[src/rtl/key_search_if.sv]
// Request / register-file read / response bundle of the key search engine.
interface key_search_if #(
  parameter int KEY_WIDTH   = 32,
  parameter int INDEX_WIDTH = 8
);
  logic                     req_valid;
  logic                     req_ready;
  logic [KEY_WIDTH-1:0]     req_key;
  logic [INDEX_WIDTH:0]     num_keys;
  logic [2*INDEX_WIDTH-1:0] r_addr;
  logic [1:0]               r_en;
  logic [2*KEY_WIDTH-1:0]   key_out_read;
  logic                     rsp_valid;
  logic                     rsp_ready;
  logic                     rsp_hit;
  logic [INDEX_WIDTH-1:0]   rsp_index;

  // Engine side: accepts lookups, drives register-file reads, produces responses.
  modport slave (
    input  req_valid, req_key, num_keys, key_out_read, rsp_ready,
    output req_ready, r_addr, r_en, rsp_valid, rsp_hit, rsp_index
  );

  // Requester / register-file side.
  modport master (
    output req_valid, req_key, num_keys, key_out_read, rsp_ready,
    input  req_ready, r_addr, r_en, rsp_valid, rsp_hit, rsp_index
  );
endinterface

[src/rtl/key_search_engine.sv]
// Linear key search over a dual-port key register file, two entries per cycle.
//
// state | meaning
// IDLE  | waiting for a lookup request (req_ready=1)
// SCAN  | issuing read pairs and comparing returned keys
// RESP  | holding the result until rsp_ready
module key_search_engine #(
  parameter int KEY_WIDTH   = 32,
  parameter int INDEX_WIDTH = 8
) (
  input logic         clk,
  input logic         reset,
  key_search_if.slave bus
);
  localparam int CW = INDEX_WIDTH + 1;
  localparam logic [CW-1:0] DEPTH = CW'(2 ** INDEX_WIDTH);

  typedef enum logic [1:0] {S_IDLE, S_SCAN, S_RESP} state_t;

  state_t                 r_state, w_next;
  logic [KEY_WIDTH-1:0]   r_key;
  logic [CW-1:0]          r_count;
  logic [INDEX_WIDTH-1:0] r_pair;
  logic                   r_issuing;
  logic [1:0]             r_vld;
  logic [INDEX_WIDTH-1:0] r_base;
  logic                   r_last_d;
  logic                   r_hit;
  logic [INDEX_WIDTH-1:0] r_index;

  logic [CW-1:0]          w_count_in, w_lo, w_hi;
  logic                   w_accept, w_last, w_m0, w_m1, w_match, w_issue;

  assign w_count_in = (bus.num_keys > DEPTH) ? DEPTH : bus.num_keys;
  assign w_accept   = bus.req_valid && (r_state == S_IDLE);
  assign w_lo       = {r_pair, 1'b0};
  assign w_hi       = w_lo + CW'(1);
  assign w_last     = (w_lo + CW'(2)) >= r_count;
  // Only lanes whose read was actually issued last cycle are compared; the
  // register file holds stale data on idle lanes.
  assign w_m0       = r_vld[0] && (bus.key_out_read[0 +: KEY_WIDTH] == r_key);
  assign w_m1       = r_vld[1] && (bus.key_out_read[KEY_WIDTH +: KEY_WIDTH] == r_key);
  assign w_match    = w_m0 || w_m1;
  // A hit suppresses the read that would otherwise go out in the same cycle.
  assign w_issue    = (r_state == S_SCAN) && r_issuing && !w_match;

  // State register.
  always_ff @(posedge clk or negedge reset) begin
    if (!reset) r_state <= S_IDLE;
    else        r_state <= w_next;
  end

  // Next-state decode.
  always_comb begin
    w_next = r_state;
    case (r_state)
      S_IDLE: if (w_accept) w_next = (w_count_in == '0) ? S_RESP : S_SCAN;
      S_SCAN: if (w_match || r_last_d) w_next = S_RESP;
      S_RESP: if (bus.rsp_ready) w_next = S_IDLE;
      default: w_next = S_IDLE;
    endcase
  end

  // Outputs decoded from state and scan position.
  always_comb begin
    bus.req_ready = (r_state == S_IDLE);
    bus.rsp_valid = (r_state == S_RESP);
    bus.rsp_hit   = r_hit;
    bus.rsp_index = r_index;
    bus.r_en[0]   = w_issue && (w_lo < r_count);
    bus.r_en[1]   = w_issue && (w_hi < r_count);
    bus.r_addr    = '0;
    if (r_state == S_SCAN)
      bus.r_addr = {w_hi[INDEX_WIDTH-1:0], w_lo[INDEX_WIDTH-1:0]};
  end

  // Request capture, pair counter and read-side tracking aligned to read data.
  always_ff @(posedge clk or negedge reset) begin
    if (!reset) begin
      r_key     <= '0;
      r_count   <= '0;
      r_pair    <= '0;
      r_issuing <= 1'b0;
      r_vld     <= 2'b00;
      r_base    <= '0;
      r_last_d  <= 1'b0;
    end else begin
      if (w_accept) begin
        r_key     <= bus.req_key;
        r_count   <= w_count_in;
        r_pair    <= '0;
        r_issuing <= (w_count_in != '0);
      end else if (w_issue) begin
        if (w_last) r_issuing <= 1'b0;
        else        r_pair    <= r_pair + 1'b1;
      end
      r_vld    <= bus.r_en;
      r_base   <= w_lo[INDEX_WIDTH-1:0];
      r_last_d <= w_issue && w_last;
    end
  end

  // Result registers, held while the response waits for rsp_ready.
  always_ff @(posedge clk or negedge reset) begin
    if (!reset) begin
      r_hit   <= 1'b0;
      r_index <= '0;
    end else if (w_accept && (w_count_in == '0)) begin
      r_hit   <= 1'b0;
      r_index <= '0;
    end else if (r_state == S_SCAN) begin
      if (w_m0) begin
        r_hit   <= 1'b1;
        r_index <= r_base;
      end else if (w_m1) begin
        r_hit   <= 1'b1;
        r_index <= r_base | INDEX_WIDTH'(1);
      end else if (r_last_d) begin
        r_hit   <= 1'b0;
        r_index <= '0;
      end
    end
  end
endmodule

[src/flat_wrapper.sv]
// flat-port wrapper written by rule: the top's interface ports become plain ports
module key_search_engine_flat 
#(
  parameter int KEY_WIDTH   = 32,
  parameter int INDEX_WIDTH = 8
)
  (clk, reset, bus_req_valid, bus_req_key, bus_num_keys, bus_key_out_read, bus_rsp_ready, bus_req_ready, bus_r_addr, bus_r_en, bus_rsp_valid, bus_rsp_hit, bus_rsp_index);
  key_search_if #(.KEY_WIDTH(KEY_WIDTH), .INDEX_WIDTH(INDEX_WIDTH)) bus_i ();
  input logic clk;
  input logic reset;
  input wire logic [$bits(bus_i.req_valid)-1:0] bus_req_valid;
  input wire logic [$bits(bus_i.req_key)-1:0] bus_req_key;
  input wire logic [$bits(bus_i.num_keys)-1:0] bus_num_keys;
  input wire logic [$bits(bus_i.key_out_read)-1:0] bus_key_out_read;
  input wire logic [$bits(bus_i.rsp_ready)-1:0] bus_rsp_ready;
  output wire logic [$bits(bus_i.req_ready)-1:0] bus_req_ready;
  output wire logic [$bits(bus_i.r_addr)-1:0] bus_r_addr;
  output wire logic [$bits(bus_i.r_en)-1:0] bus_r_en;
  output wire logic [$bits(bus_i.rsp_valid)-1:0] bus_rsp_valid;
  output wire logic [$bits(bus_i.rsp_hit)-1:0] bus_rsp_hit;
  output wire logic [$bits(bus_i.rsp_index)-1:0] bus_rsp_index;
  assign bus_i.req_valid = bus_req_valid;
  assign bus_i.req_key = bus_req_key;
  assign bus_i.num_keys = bus_num_keys;
  assign bus_i.key_out_read = bus_key_out_read;
  assign bus_i.rsp_ready = bus_rsp_ready;
  assign bus_req_ready = bus_i.req_ready;
  assign bus_r_addr = bus_i.r_addr;
  assign bus_r_en = bus_i.r_en;
  assign bus_rsp_valid = bus_i.rsp_valid;
  assign bus_rsp_hit = bus_i.rsp_hit;
  assign bus_rsp_index = bus_i.rsp_index;
  key_search_engine #(.KEY_WIDTH(KEY_WIDTH), .INDEX_WIDTH(INDEX_WIDTH)) u_core (.clk(clk), .reset(reset), .bus(bus_i));
endmodule
[config.mk]
export PLATFORM = ihp-sg13g2
export DESIGN_NAME = key_search_engine_flat
export DESIGN_NICKNAME = d
export VERILOG_FILES = /design/src/rtl/key_search_if.sv /design/src/rtl/key_search_engine.sv /design/src/flat_wrapper.sv
export SDC_FILE = /design/constraint.sdc
export NUM_CORES = 1
export LEC_CHECK = 0
export BUFFER_PORTS_ARGS = -buffer_cell sg13g2_buf_2
export CAP_MARGIN = 20
export CORE_AREA = 25 25 167 170
export DETAILED_ROUTE_END_ITERATION = 8
export DIE_AREA = 0 0 192 195
export PLACE_DENSITY = 0.69
export SLEW_MARGIN = 20
export SYNTH_ARGS = -nofsm -noshare
export SYNTH_HDL_FRONTEND = slang
export SYNTH_SLANG_ARGS = --single-unit
[constraint.sdc]
create_clock -name clk -period 3.7 [get_ports clk]
set_input_delay 0.555 -clock clk [delete_from_list [all_inputs] [get_ports clk]]
set_output_delay 0.555 -clock clk [all_outputs]
set_load 0.005 [all_outputs]
; After elaboration in Yosys (flattened, before gate mapping)
; Index checks and enable logic that the tools add are counted.
[totals]
register_bits = 71
latch_bits = 0
mem_bits_rw = 0
romBits = 0
inputBits = 109
output_inout_bits = 29
word_cells = 71
n_memories = 0
[classes]
add_sub_neg = 3
multipliers = 0
div_mod_pow = 0
magnitude_cmp = 4
n_eq_ne = 8
n_shift = 0
n_mux = 23
bitwise = 0
n_reduce_logical = 23
[ops]
columns = cell, count
row1 = $eq A32 B32 Y1, 2
row2 = $mux W8, 8
row3 = $lt A9 B9 Y1, 2
row4 = $mux W16, 1
row5 = $add A9 B1 Y9 const B, 1
row6 = $add A9 B2 Y9 const B, 1
row7 = $ge A9 B9 Y1, 1
row8 = $gt A9 B9 Y1 const B, 1
row9 = $logic_and A1 B1 Y1, 9
row10 = $logic_not A9 Y1, 1
row11 = $mux W9, 1
row12 = $reduce_bool A9 Y1, 1
row13 = $add A8 B1 Y8 const B, 1
row14 = $mux W1, 8
row15 = $mux W2, 4
row16 = $pmux W2 S3, 1
row17 = $reduce_and A2 Y1, 3
row18 = $reduce_bool A2 Y1, 3
row19 = $ne A2 B1 Y1 const B, 2
row20 = $ne A2 B2 Y1 const B, 2
row21 = $reduce_bool A4 Y1, 1
row22 = $reduce_and A3 Y1, 1
row23 = $eq A2 B1 Y1 const B, 1
row24 = $eq A2 B2 Y1 const B, 1
row25 = 3 further kinds, 4

; Longest topological paths before layout
; Gate-level depths: netlist (run 1).
[logic_depth]
depth_word = 7
depth_mapped = 13
ltp_nobuf = 8

; Worst setup path after synthesis (run 1)
; Ideal clock, no wire load.
[synth_path]
kind = input-to-output
from = in bus_key_out_read[56]
to = out bus_r_en[1]
t_arrival_ps = 1338
setup_slack_ps = 1807
cell_stages = 7
path_buffers = 0
cell_sequence = xnor2_1 > nand4_1 > nor4_1 > nand4_1 > nand4_1 > nand2b_1 > nor2_1
[synth_via]
elab_chain_cells = 6
[synth_lines]
columns = element, line
row1 = "start, declared", flat_wrapper.sv:14  ; input wire logic [$bits(bus_i.key_out_read)-1:0] bus_key_out_read;
row2 = $eq A32 B32 Y1, key_search_engine.sv:42  ; assign w_m1 = r_vld[1] && (bus.key_out_read[KEY_WIDTH +: KEY_WIDTH] == r_key);
row3 = $logic_and A1 B1 Y1, key_search_engine.sv:42
row4 = $logic_or A1 B1 Y1, key_search_engine.sv:43  ; assign w_match = w_m0 || w_m1;
row5 = $logic_not A1 Y1, key_search_engine.sv:45  ; assign w_issue = (r_state == S_SCAN) && r_issuing && !w_match;
row6 = $logic_and A1 B1 Y1, key_search_engine.sv:45
row7 = $logic_and A1 B1 Y1, key_search_engine.sv:71  ; bus.r_en[1] = w_issue && (w_hi < r_count);
row8 = "end, declared", flat_wrapper.sv:18  ; output wire logic [$bits(bus_i.r_en)-1:0] bus_r_en;
; Every way passes these cells.

; Worst setup path after layout (run 1)
[layout_path]
from = in bus_key_out_read[33]
to = out bus_r_en[0]
[layout_via]
elab_chain_cells = 6
[layout_lines]
columns = element, line
row1 = $eq A32 B32 Y1, key_search_engine.sv:42
row2 = $logic_and A1 B1 Y1, key_search_engine.sv:42
row3 = $logic_or A1 B1 Y1, key_search_engine.sv:43
row4 = $logic_not A1 Y1, key_search_engine.sv:45
row5 = $logic_and A1 B1 Y1, key_search_engine.sv:45
row6 = $logic_and A1 B1 Y1, key_search_engine.sv:70  ; bus.r_en[0] = w_issue && (w_lo < r_count);
; Every way passes these cells.

==> results.sh, run 1 <==
export IMPL_worst_ep_required_time_ps=3140
export IMPL_synthFlopType="dfrbpq_1"
export IMPL_synth_top_area_share_pct=47.4
export IMPL_p_per_area_nw_per_um2=367
export IMPL_clk_pin_slew_ps=30
export IMPL_syn_inst=420
export IMPL_synthDistinctLibCells=29
export IMPL_vias_per_cell=5.96
export IMPL_violations="max-fanout violations"
export IMPL_max_freq_mhz=426
export IMPL_drv_fanout=1
export IMPL_reg2reg_depth=7
export IMPL_initial_core_util_pct=37.2
export IMPL_fp_row_count=37
export IMPL_post_cts_setup_buffer_count=0
export IMPL_wl_metal4_um=648
export IMPL_cts_max_level=4
export IMPL_finalMaxSlewViolations=0
export IMPL_rrSetupSlack_ps=1680
export IMPL_period_needed_ps=2350
export IMPL_drive_above_1_share_pct=26.7
export IMPL_seq_area_frac_synth_pct=47.4
export IMPL_critPathLaunchType="input pin"
export IMPL_use_metal4_pct=0.0233
export IMPL_synth_fp_nets=529
export IMPL_initialDrtViolationCount=192
export IMPL_dpl_hpwl_um=14800
export IMPL_fin_area_um2=9170
export IMPL_tightest_slew_ps=320
export IMPL_grt_max_degree=17
export IMPL_slew_headroom_pct=87.3
export IMPL_die_x_um=192
export IMPL_arrival_ps=1790
export IMPL_reg2reg_to="u_core.r_pair[7]"
export IMPL_ios=138
export IMPL_yosysWarnings=1
export IMPL_dr_pass1_iters=4
export IMPL_avgSynthCellArea_um2=17.5
export IMPL_area_delta_synth_final_pct=25.0
export IMPL_grt_pass1_vias=3515
export IMPL_num_vias=3435
export IMPL_cp_buffers_inverters=2
export IMPL_worstPathMaxFanout=4
export IMPL_cts_tree="built"
export IMPL_hp_class="register to register"
export IMPL_fin_worst_skew_ps=7.27
export IMPL_use_metal2_pct=17.0
export IMPL_antenna_found_initial=0
export IMPL_chipHeight_um=195
export IMPL_gr_usage_metal3_pct=9.03
export IMPL_yosys_top_cells_area="dfrbpq_1 (47%), xnor2_1 (11%), mux2_1 (8.2%), o21ai_1 (5.3%), nor2_1 (3.0%)"
export IMPL_cts_buffers=17
export IMPL_fin_util_pct=46.5
export IMPL_vdd_ir_drop_max_mv=6.05
export IMPL_place_gp_congestion=0.546
export IMPL_num_antenna_cells=0
export IMPL_cp_depth=9
export IMPL_ant_nets=0
export IMPL_max_cap_violations=0
export IMPL_nWellTaps=0
export IMPL_setup_viol=0
export IMPL_crit_path_frequent_cell="nand4_1"
export IMPL_grt_ovfl_total=0
export IMPL_ctsLongestPathBuffers=2
export IMPL_placed_cell_area_um2=8380
export IMPL_grt_busiest_layer="Metal2"
export IMPL_drc_errors=0
export IMPL_post_route_period_util_pct=63.5
export IMPL_portBuffers=136
export IMPL_wirelength_um=17800
export IMPL_synth_seq_cells=71
export IMPL_clock_latency_ps=290
export IMPL_cts_hold_fix_buffers=0
export IMPL_die_area_um2=37400
export IMPL_rsz0062_at_grt="no"
export IMPL_post_cts_resized=0
export IMPL_critPathKind="input pin to primary output"
export IMPL_cp_endpoint="bus_r_en[0]"
export IMPL_clock_sinks=71
export IMPL_power_leakage_nw=716
export IMPL_status="finished, violations left"
export IMPL_finalHoldViolations=0
export IMPL_path_cells="buf_2 -> xnor2_1 -> nand4_1 -> nor4_1 -> nand4_1 -> nand4_1 -> nand2b_1 -> a21oi_1 -> buf_2"
export IMPL_wl_metal3_um=7150
export IMPL_fin_setup_tns_ps=0
export IMPL_grtUsageTotal_pct=6.32
export IMPL_grt_pass1_wl_um=26100
export IMPL_final_net_count=678
export IMPL_startpoint="bus_key_out_read[33]"
export IMPL_slowest_stage="nand4_1"
export IMPL_critPathMaxStageDelay_ps=270
export IMPL_critical_path_top_delay_family="simple AND/OR/NAND/NOR gates"
export IMPL_fp_coreArea_um2=19700
export IMPL_syn_area_um2=7340
export IMPL_worstSetupEndpointType="primary output"
export IMPL_yosys_area_top_type="dfrbpq_1"
export IMPL_wl_per_cell_um=30.8
export IMPL_cts_root_buf="buf_8"
export IMPL_timing_rr_start="u_core.r_pair[3]"
export IMPL_wirelength_metal2_um=9960
per-layer routing:
layer | vias to the layer above | part of all wire, %
Metal5 | - | 0
Metal4 | 0 | 3.6
Metal3 | 96 | 40
Metal2 | 1561 | 56
Metal1 | 1778 | -
Yosys cell counts, drive strengths merged, types with 8 or more instances:
master	count
dfrbpq	71
xnor2	58
o21ai	43
mux2	33
buf	31
nor2	30
nand2	29
inv	20
nand4	19
nand2b	18
a21oi	11
xor2	8
worst min path at each step:
stage	start	endpoint	slack (ps)	depth (start not counted)
floorplan	u_core.r_pair[5]	u_core.r_base[6]	200	0
global placement	u_core.r_base[3]	u_core.bus.rsp_index[3]	260	2
detailed placement	u_core.r_base[1]	u_core.bus.rsp_index[1]	260	2
CTS	u_core.r_base[7]	u_core.bus.rsp_index[7]	260	2
global route	u_core.r_base[2]	u_core.bus.rsp_index[2]	280	2
finish	u_core.r_base[7]	u_core.bus.rsp_index[7]	270	2
placed cells by master (no fill, tap or decap):
master	synthesis	layout
dfrbpq_1	71	71
xnor2_1	58	58
nor2b_1	7	7
or4_1	1	1
nand3_1	7	7
buf_1	19	25
nor3_1	6	6
inv_1	20	29
and4_1	2	2
o21ai_1	43	43
or2_1	1	1
buf_8	8	1
nand2b_1	17	17
nor2_1	30	30
a21oi_1	11	11
a22oi_1	2	2
a21o_1	3	3
xor2_1	8	8
and2_1	5	5
buf_2	1	136
mux2_1	33	33
and3_1	1	1
nand2b_2	1	1
buf_16	0	16
nor4_1	7	7
tielo	1	1
a221oi_1	6	6
nand2_1	29	29
nand4_1	19	19
cell type report:
cell class | instances | area [um^2]
fill | 1193 | 10600
sequential | 71 | 3480
multi-input combinational | 297 | 3370
timing repair buffer | 161 | 1420
clock buffer | 17 | 749
inverter | 20 | 109
clock inverter | 9 | 49.0
tie | 1 | 7.26
where the power goes:
part           switching [mW]  internal, mW
combinational           0.389         0.439
clock                   0.266         0.653
sequential              0.192          1.42
tightest hold or removal path, stage by stage (launching register included):
cell      delay, ps
dfrbpq_1        160
nand2_1          30
o21ai_1          40
flip-flops by register name, indices dropped and copies added (netlist names):
name,flops
u_core.r_last_d,1
u_core.r_issuing,1
u_core.r_base,7
u_core.r_vld,2
u_core.r_pair,8
u_core.r_key,32
u_core.r_count,9
u_core.r_state,2
u_core.bus.rsp_index,8
u_core.bus.rsp_hit,1
stage by stage:
step                      hold WS [ps]  setup slack [ps]  power (mW)  cells
final                              267              1350        3.36    576
after global routing               277              1170        3.53    576
after CTS                          262              1320        3.39    576
after detailed placement           261              1350        2.45    550
after global placement             256              1420        2.42    550
after floorplan                    195              1810        2.23    420
logic make-up after synthesis:
family / after synthesis / synth area share [%]
buffers and inverters: 51 / 6.65
and+or+nand+nor: 133 / 16.0
xor gates and xnor gates: 66 / 13.1
AOI/OAI and AO/OA: 65 / 8.68
other: 1 / 0.0989
DFF: 71 / 47.4
muxes: 33 / 8.16
Power figures use the tool's default switching activity.
==> run 2, diff against run 1 <==
--- a/config.mk
+++ b/config.mk
@@ -10,7 +10,7 @@
 export CORE_AREA = 25 25 167 170
 export DETAILED_ROUTE_END_ITERATION = 8
 export DIE_AREA = 0 0 192 195
-export PLACE_DENSITY = 0.69
+export PLACE_DENSITY = 0.71
 export SLEW_MARGIN = 20
 export SYNTH_ARGS = -nofsm -noshare
 export SYNTH_HDL_FRONTEND = slang
==> constraint.sdc (replaced) <==
create_clock -name clk -period 2.1 [get_ports clk]
set_input_delay 0.315 -clock clk [delete_from_list [all_inputs] [get_ports clk]]
set_output_delay 0.315 -clock clk [all_outputs]
set_load 0.005 [all_outputs]
==> run 2 against run 1 <==
Against the previous run: the run still ends with max-fanout violations unresolved; critical path depth is 2 higher; via count is 1.4% higher; final area is 1.2% higher; setup slack worse by 1200 ps; power is 77% higher; non-clock buffer count is 11 higher.
==> results.sh, run 2 (synthesis results as in run 1) <==
export IMPL_multi_input_area_um2=3390
export IMPL_initialDrtViolationCount=200
export IMPL_ctsLongestPathBuffers=2
export IMPL_fin_worst_skew_ps=4.92
export IMPL_grt_pass1_wl_um=26100
export IMPL_cts_hold_fix_buffers=0
export IMPL_fp_coreArea_um2=19700
export IMPL_grt_max_degree=17
export IMPL_clk_pin_slew_ps=30
export IMPL_finalMaxSlewViolations=0
export IMPL_net_switching_power_mw=1.49
export IMPL_final_common_cell="buf_2"
export IMPL_area_delta_synth_final_pct=26.5
export IMPL_cp_buffers_inverters=4
export IMPL_setup_viol=0
export IMPL_hp_start="bus_num_keys[4]"
export IMPL_critPathLaunchType="register"
export IMPL_cts_tree="built"
export IMPL_startpoint="u_core.r_key[13]"
export IMPL_pwr_share_clk_pct=27.1
export IMPL_chipHeight_um=195
export IMPL_ios=138
export IMPL_finalHoldViolations=0
export IMPL_power_internal_mw=4.46
export IMPL_num_vias=3484
export IMPL_reg2reg_to="u_core.bus.rsp_index[7]"
export IMPL_grtUsageTotal_pct=6.30
export IMPL_drv_fanout=1
export IMPL_die_x_um=192
export IMPL_cts_max_level=4
export IMPL_power_leakage_nw=712
export IMPL_holdWs_ps=216
export IMPL_period_needed_ps=1960
export IMPL_p_comb_share_pct=24.9
export IMPL_max_cap_violations=0
export IMPL_post_route_period_util_pct=93.5
export IMPL_ff_latch_area_um2=3480
export IMPL_vdd_ir_drop_max_mv=5.81
export IMPL_whs_endpoint="u_core.r_count[4]"
export IMPL_num_antenna_cells=0
export IMPL_slew_headroom_pct=87.5
export IMPL_fill_cells=1179
export IMPL_critPathMaxStageDelay_ps=220
export IMPL_whs_path_depth=3
export IMPL_fin_setup_tns_ps=0
export IMPL_p_per_area_nw_per_um2=641
export IMPL_wl_per_cell_um=30.2
export IMPL_drc_errors=0
export IMPL_antenna_found_initial=0
export IMPL_portBuffers=136
export IMPL_fp_row_count=37
export IMPL_critPathKind="register to primary output"
export IMPL_path_cells="buf_1 -> buf_1 -> xnor2_1 -> nand4_1 -> nor4_1 -> nand3_1 -> buf_2 -> nand4_1 -> nand2b_2 -> a21oi_2 -> buf_2"
export IMPL_rrSetupSlack_ps=310
export IMPL_initial_core_util_pct=37.2
export IMPL_slowest_stage="nor4_1"
export IMPL_hp_class="input pin to register"
export IMPL_clock_sinks=71
export IMPL_fin_area_um2=9280
export IMPL_worst_ep_required_time_ps=1780
export IMPL_tightest_slew_ps=314
export IMPL_vias_per_cell=5.94
export IMPL_die_area_um2=37400
export IMPL_regMostFlops="u_core.r_key"
export IMPL_ant_nets=0
export IMPL_nWellTaps=0
export IMPL_arrival_ps=1650
export IMPL_reg2reg_depth=12
export IMPL_status="finished, violations left"
export IMPL_dr_pass1_iters=4
export IMPL_worstSetupEndpointType="primary output"
export IMPL_critical_path_top_delay_family="simple AND/OR/NAND/NOR gates"
export IMPL_final_net_count=689
export IMPL_grt_pass1_vias=3514
export IMPL_grt_ovfl_total=0
export IMPL_clock_latency_ps=290
export IMPL_violations="max-fanout violations"
export IMPL_drive_above_1_share_pct=27.4
export IMPL_p_sw_share_pct=25.1
export IMPL_place_gp_congestion=0.550
export IMPL_power_frac_seq_pct=48.0
export IMPL_final_cell_mix="buf_2 (138), dfrbpq_1 (70), xnor2_1 (58)"
export IMPL_largest_reg_flops=32
export IMPL_placed_cell_area_um2=8400
export IMPL_timing_rr_start="u_core.r_key[13]"
export IMPL_top_regs="u_core.r_key (32), u_core.r_count (9)"
export IMPL_worstPathMaxFanout=2
export IMPL_p_total_mw=5.95
export IMPL_dpl_hpwl_um=14800
export IMPL_cts_buffers=17
export IMPL_max_freq_mhz=509
export IMPL_rsz0062_at_grt="yes"
export IMPL_cts_root_buf="buf_8"
export IMPL_wirelength_um=17800
[run 2: cell types whose count changed in the layout (fill, tap and decap cells not counted)]
| cell | previous run | this run |
|---|---|---|
| buf_1 | 25 | 34 |
| buf_2 | 136 | 138 |
| a21oi_1 | 11 | 10 |
| a21oi_2 | 0 | 1 |
| dfrbpq_1 | 71 | 70 |
| dfrbpq_2 | 0 | 1 |
| nand2b_1 | 17 | 16 |
| nand2b_2 | 1 | 2 |
| nor2_1 | 30 | 29 |
| nor2_2 | 0 | 1 |
| nor4_1 | 7 | 6 |
| nor4_2 | 0 | 1 |
[run 2: repair_timing]
action                                  CTS  global route
endpoints found under the setup margin    2             2
setup buffers                             2             6
pin swaps                                 2             6
resized for setup                         0             6
[run 2: layout make-up]
type                       instances  share of cell area, %
inverter                          20                   1.17
sequential                        71                   37.5
multi-input combinational        297                   36.5
clock buffer                      17                   8.07
timing repair buffer             172                   16.1
tie                                1                 0.0782
clock inverter                     9                  0.528
[run 2: power by group through the flow]
stage / Combinational (mW) / Sequential, mW / Clock [mW]
floorplan: 1.19 / 2.73 / 0
global placement: 1.40 / 2.86 / 0
detailed placement: 1.43 / 2.88 / 0
CTS: 1.44 / 2.87 / 1.64
global route: 1.64 / 2.92 / 1.70
finish: 1.48 / 2.86 / 1.61
[run 2: worst reg2reg max path, delay by kind of cell (launching register included)]
kind	cells	stage delay (ps)
AOI/OAI and AO/OA	1	70
xor gates and xnor gates	1	90
buffers and inverters	5	540
DFF	1	180
and+or+nand+nor	5	790
[run 2: worst max path at each step]
stage / endpoint / slack [ps] / cells after the start
global route: bus_r_en[0] / -60 / 9
CTS: bus_r_en[1] / 20 / 9
detailed placement: bus_r_en[1] / 170 / 10
floorplan: u_core.r_pair[6] / 480 / 12
finish: bus_r_en[0] / 140 / 11
global placement: bus_r_en[1] / 160 / 10
[run 2: layer usage]
metal   track usage (%)  routed length (um)
Metal2             16.8                9950
Metal3             9.10                7220
Metal5                0                   0
Metal4           0.0817                 589
[run 2: stage by stage]
stage,util [%],setup slack (ps),std cells
6_report,47.0,136,587
5_1_grt,47.0,-61.1,587
4_1_cts,46.7,17.0,581
3_5_place_dp,42.5,166,553
3_3_place_gp,42.5,163,553
2_1_floorplan,-,478,420
==> run 3, diff against run 2 <==
--- a/config.mk
+++ b/config.mk
@@ -7,10 +7,10 @@
 export LEC_CHECK = 0
 export BUFFER_PORTS_ARGS = -buffer_cell sg13g2_buf_2
 export CAP_MARGIN = 20
-export CORE_AREA = 25 25 167 170
+export CORE_AREA = 25 25 154 157
 export DETAILED_ROUTE_END_ITERATION = 8
-export DIE_AREA = 0 0 192 195
-export PLACE_DENSITY = 0.71
+export DIE_AREA = 0 0 179 182
+export PLACE_DENSITY = 0.83
 export SLEW_MARGIN = 20
 export SYNTH_ARGS = -nofsm -noshare
 export SYNTH_HDL_FRONTEND = slang
==> run 3 against run 2 <==
Against the previous run: the run still ends with max-fanout violations unresolved; clock power is 41% lower; power is 12% lower; non-clock buffer count is 5 lower; combinational power hardly changed; utilization is 6.9 points higher; global-route usage is 1.1 points higher; via count is 1.4% higher; critical path type unchanged; final area is 4.3% lower.
==> results.sh, run 3 (synthesis results as in run 1) <==
export IMPL_status="finished, violations left"
export IMPL_violations="max-fanout violations"
export IMPL_clock_latency_ps=330
export IMPL_final_common_cell="buf_2"
export IMPL_pwr_share_clk_pct=18.1
export IMPL_place_worst_setup_slack_ps=169
export IMPL_vdd_ir_drop_max_mv=9.12
export IMPL_tightest_slew_ps=320
export IMPL_reg2reg_to="u_core.bus.rsp_hit"
export IMPL_worst_ep_required_time_ps=1780
export IMPL_slew_headroom_pct=87.2
export IMPL_hp_class="input pin to register"
export IMPL_grt_max_degree=17
export IMPL_max_cap_violations=0
export IMPL_fin_worst_skew_ps=3.87
export IMPL_wl_per_cell_um=30.3
export IMPL_setup_ws_ps=159
export IMPL_portBuffers=136
export IMPL_cts_max_level=4
export IMPL_die_area_um2=32600
export IMPL_chipHeight_um=182
export IMPL_fill_cells=921
export IMPL_clk_pin_slew_ps=30
export IMPL_fp_row_count=34
export IMPL_period_needed_ps=1940
export IMPL_die_x_um=179
export IMPL_final_cells=582
export IMPL_hp_start="bus_num_keys[4]"
export IMPL_regMostFlops="u_core.r_key"
export IMPL_final_net_count=684
export IMPL_initialDrtViolationCount=246
export IMPL_dr_pass1_iters=4
export IMPL_place_gp_congestion=0.534
export IMPL_critPathKind="register to primary output"
export IMPL_net_switching_power_mw=1.39
export IMPL_drv_fanout=1
export IMPL_grt_pass1_vias=3569
export IMPL_ant_nets=0
export IMPL_whs_endpoint="u_core.r_count[4]"
export IMPL_final_cell_mix="buf_2 (136), dfrbpq_1 (71), xnor2_1 (58)"
export IMPL_finalMaxSlewViolations=0
export IMPL_grt_pass1_wl_um=26300
export IMPL_whs_path_depth=3
export IMPL_area_delta_synth_final_pct=21.0
export IMPL_cts_tree="built"
export IMPL_grtUsageTotal_pct=7.42
export IMPL_ctsLongestPathBuffers=2
export IMPL_dpl_hpwl_um=14800
export IMPL_fp_coreArea_um2=16500
export IMPL_p_per_area_nw_per_um2=592
export IMPL_power_leakage_nw=527
export IMPL_cts_buffers=17
export IMPL_wirelength_um=17600
export IMPL_clock_sinks=71
export IMPL_worstSetupEndpointType="primary output"
export IMPL_finalHoldViolations=0
export IMPL_grt_ovfl_total=0
export IMPL_drive_above_1_share_pct=26.8
export IMPL_max_freq_mhz=515
export IMPL_drc_errors=0
export IMPL_vias_per_cell=6.07
export IMPL_largest_reg_flops=32
export IMPL_worstPathMaxFanout=3
export IMPL_arrival_ps=1630
export IMPL_critPathLaunchType="register"
export IMPL_power_frac_seq_pct=54.4
export IMPL_num_vias=3534
export IMPL_initial_core_util_pct=44.6
export IMPL_cts_root_buf="buf_4"
export IMPL_p_sw_share_pct=26.4
export IMPL_top_regs="u_core.r_key (32), u_core.r_count (9)"
export IMPL_num_antenna_cells=0
export IMPL_rrSetupSlack_ps=270
export IMPL_p_comb_share_pct=27.5
export IMPL_post_route_period_util_pct=92.4
export IMPL_setup_viol=0
export IMPL_ios=138
export IMPL_nWellTaps=0
export IMPL_antenna_found_initial=0
export IMPL_ff_latch_area_um2=3480
export IMPL_reg2reg_depth=11
export IMPL_power_internal_mw=3.87
export IMPL_dpl_cell_count=553
export IMPL_timing_rr_start="u_core.r_key[29]"
export IMPL_multi_input_area_um2=3390
export IMPL_fin_setup_tns_ps=0
run 3: cell count changes in the layout (fill, tap and decap cells not counted), moves of 2 or more:
cell	previous run	this run
buf_1	34	31
buf_16	16	0
buf_2	138	136
buf_8	1	16
run 3: area by class of cell:
class                           count  share of cell area, %
Sequential cell                    71                   39.2
Multi-Input combinational cell    297                   38.1
Inverter                           20                   1.23
Clock buffer                       17                   4.41
Timing Repair Buffer              167                   16.4
Tie cell                            1                 0.0817
Clock inverter                      9                  0.552
run 3: critical path: stages (launching register included):
cell	delay, ps
dfrbpq_1	240
xnor2_1	120
nand4_1	200
nor4_2	190
nand3_1	190
nand4_1	110
nand2b_1	100
a21oi_1	60
buf_2	100
run 3: timing repair:
action / 4_1_cts / 5_1_grt
pin swaps: 2 / 5
hold buffers: 0 / 0
setup buffers: 2 / 1
gates resized for setup: 0 / 2
endpoints found under the setup margin: 1 / 2
run 3: power groups by stage:
stage	combinational [mW]	sequential, mW	clock [mW]
6_report	1.45	2.86	0.952
5_1_grt	1.60	2.92	1.03
4_1_cts	1.45	2.87	0.976
3_5_place_dp	1.44	2.88	0
3_3_place_gp	1.38	2.86	0
2_1_floorplan	1.19	2.73	0
run 3: metrics by stage:
stage                     power, mW  hold slack [ps]  util [%]  cell area, um^2
after floorplan                3.93              195         -             7340
after global placement         4.23              215      51.0             8400
after detailed placement       4.32              215      51.0             8400
after CTS                      5.29              153      53.7             8850
after global routing           5.55              148      53.9             8880
final                          5.26              169      53.9             8880
run 3: worst max-delay path by stage:
| stage | slack (ps) | endpoint | startpoint | cells past startpoint |
|---|---|---|---|---|
| global route | -10 | bus_r_en[0] | u_core.r_key[11] | 8 |
| detailed placement | 170 | u_core.bus.rsp_hit | bus_key_out_read[11] | 10 |
| finish | 160 | bus_r_en[0] | u_core.r_key[29] | 8 |
| CTS | 60 | bus_r_en[0] | u_core.r_key[11] | 8 |
| global placement | 200 | u_core.bus.rsp_hit | bus_key_out_read[33] | 10 |
| floorplan | 480 | u_core.r_pair[6] | u_core.r_pair[3] | 12 |
run 3: metal layers:
| metal | wire (um) | part of all wire, % | track usage, % | vias up |
|---|---|---|---|---|
| Metal2 | 10000 | 57 | 20.9 | 1608 |
| Metal1 | - | - | - | 1789 |
| Metal4 | 1040 | 5.9 | 0.410 | 3 |
| Metal5 | 34 | 0.19 | 0 | - |
| Metal3 | 6540 | 37 | 9.56 | 134 |
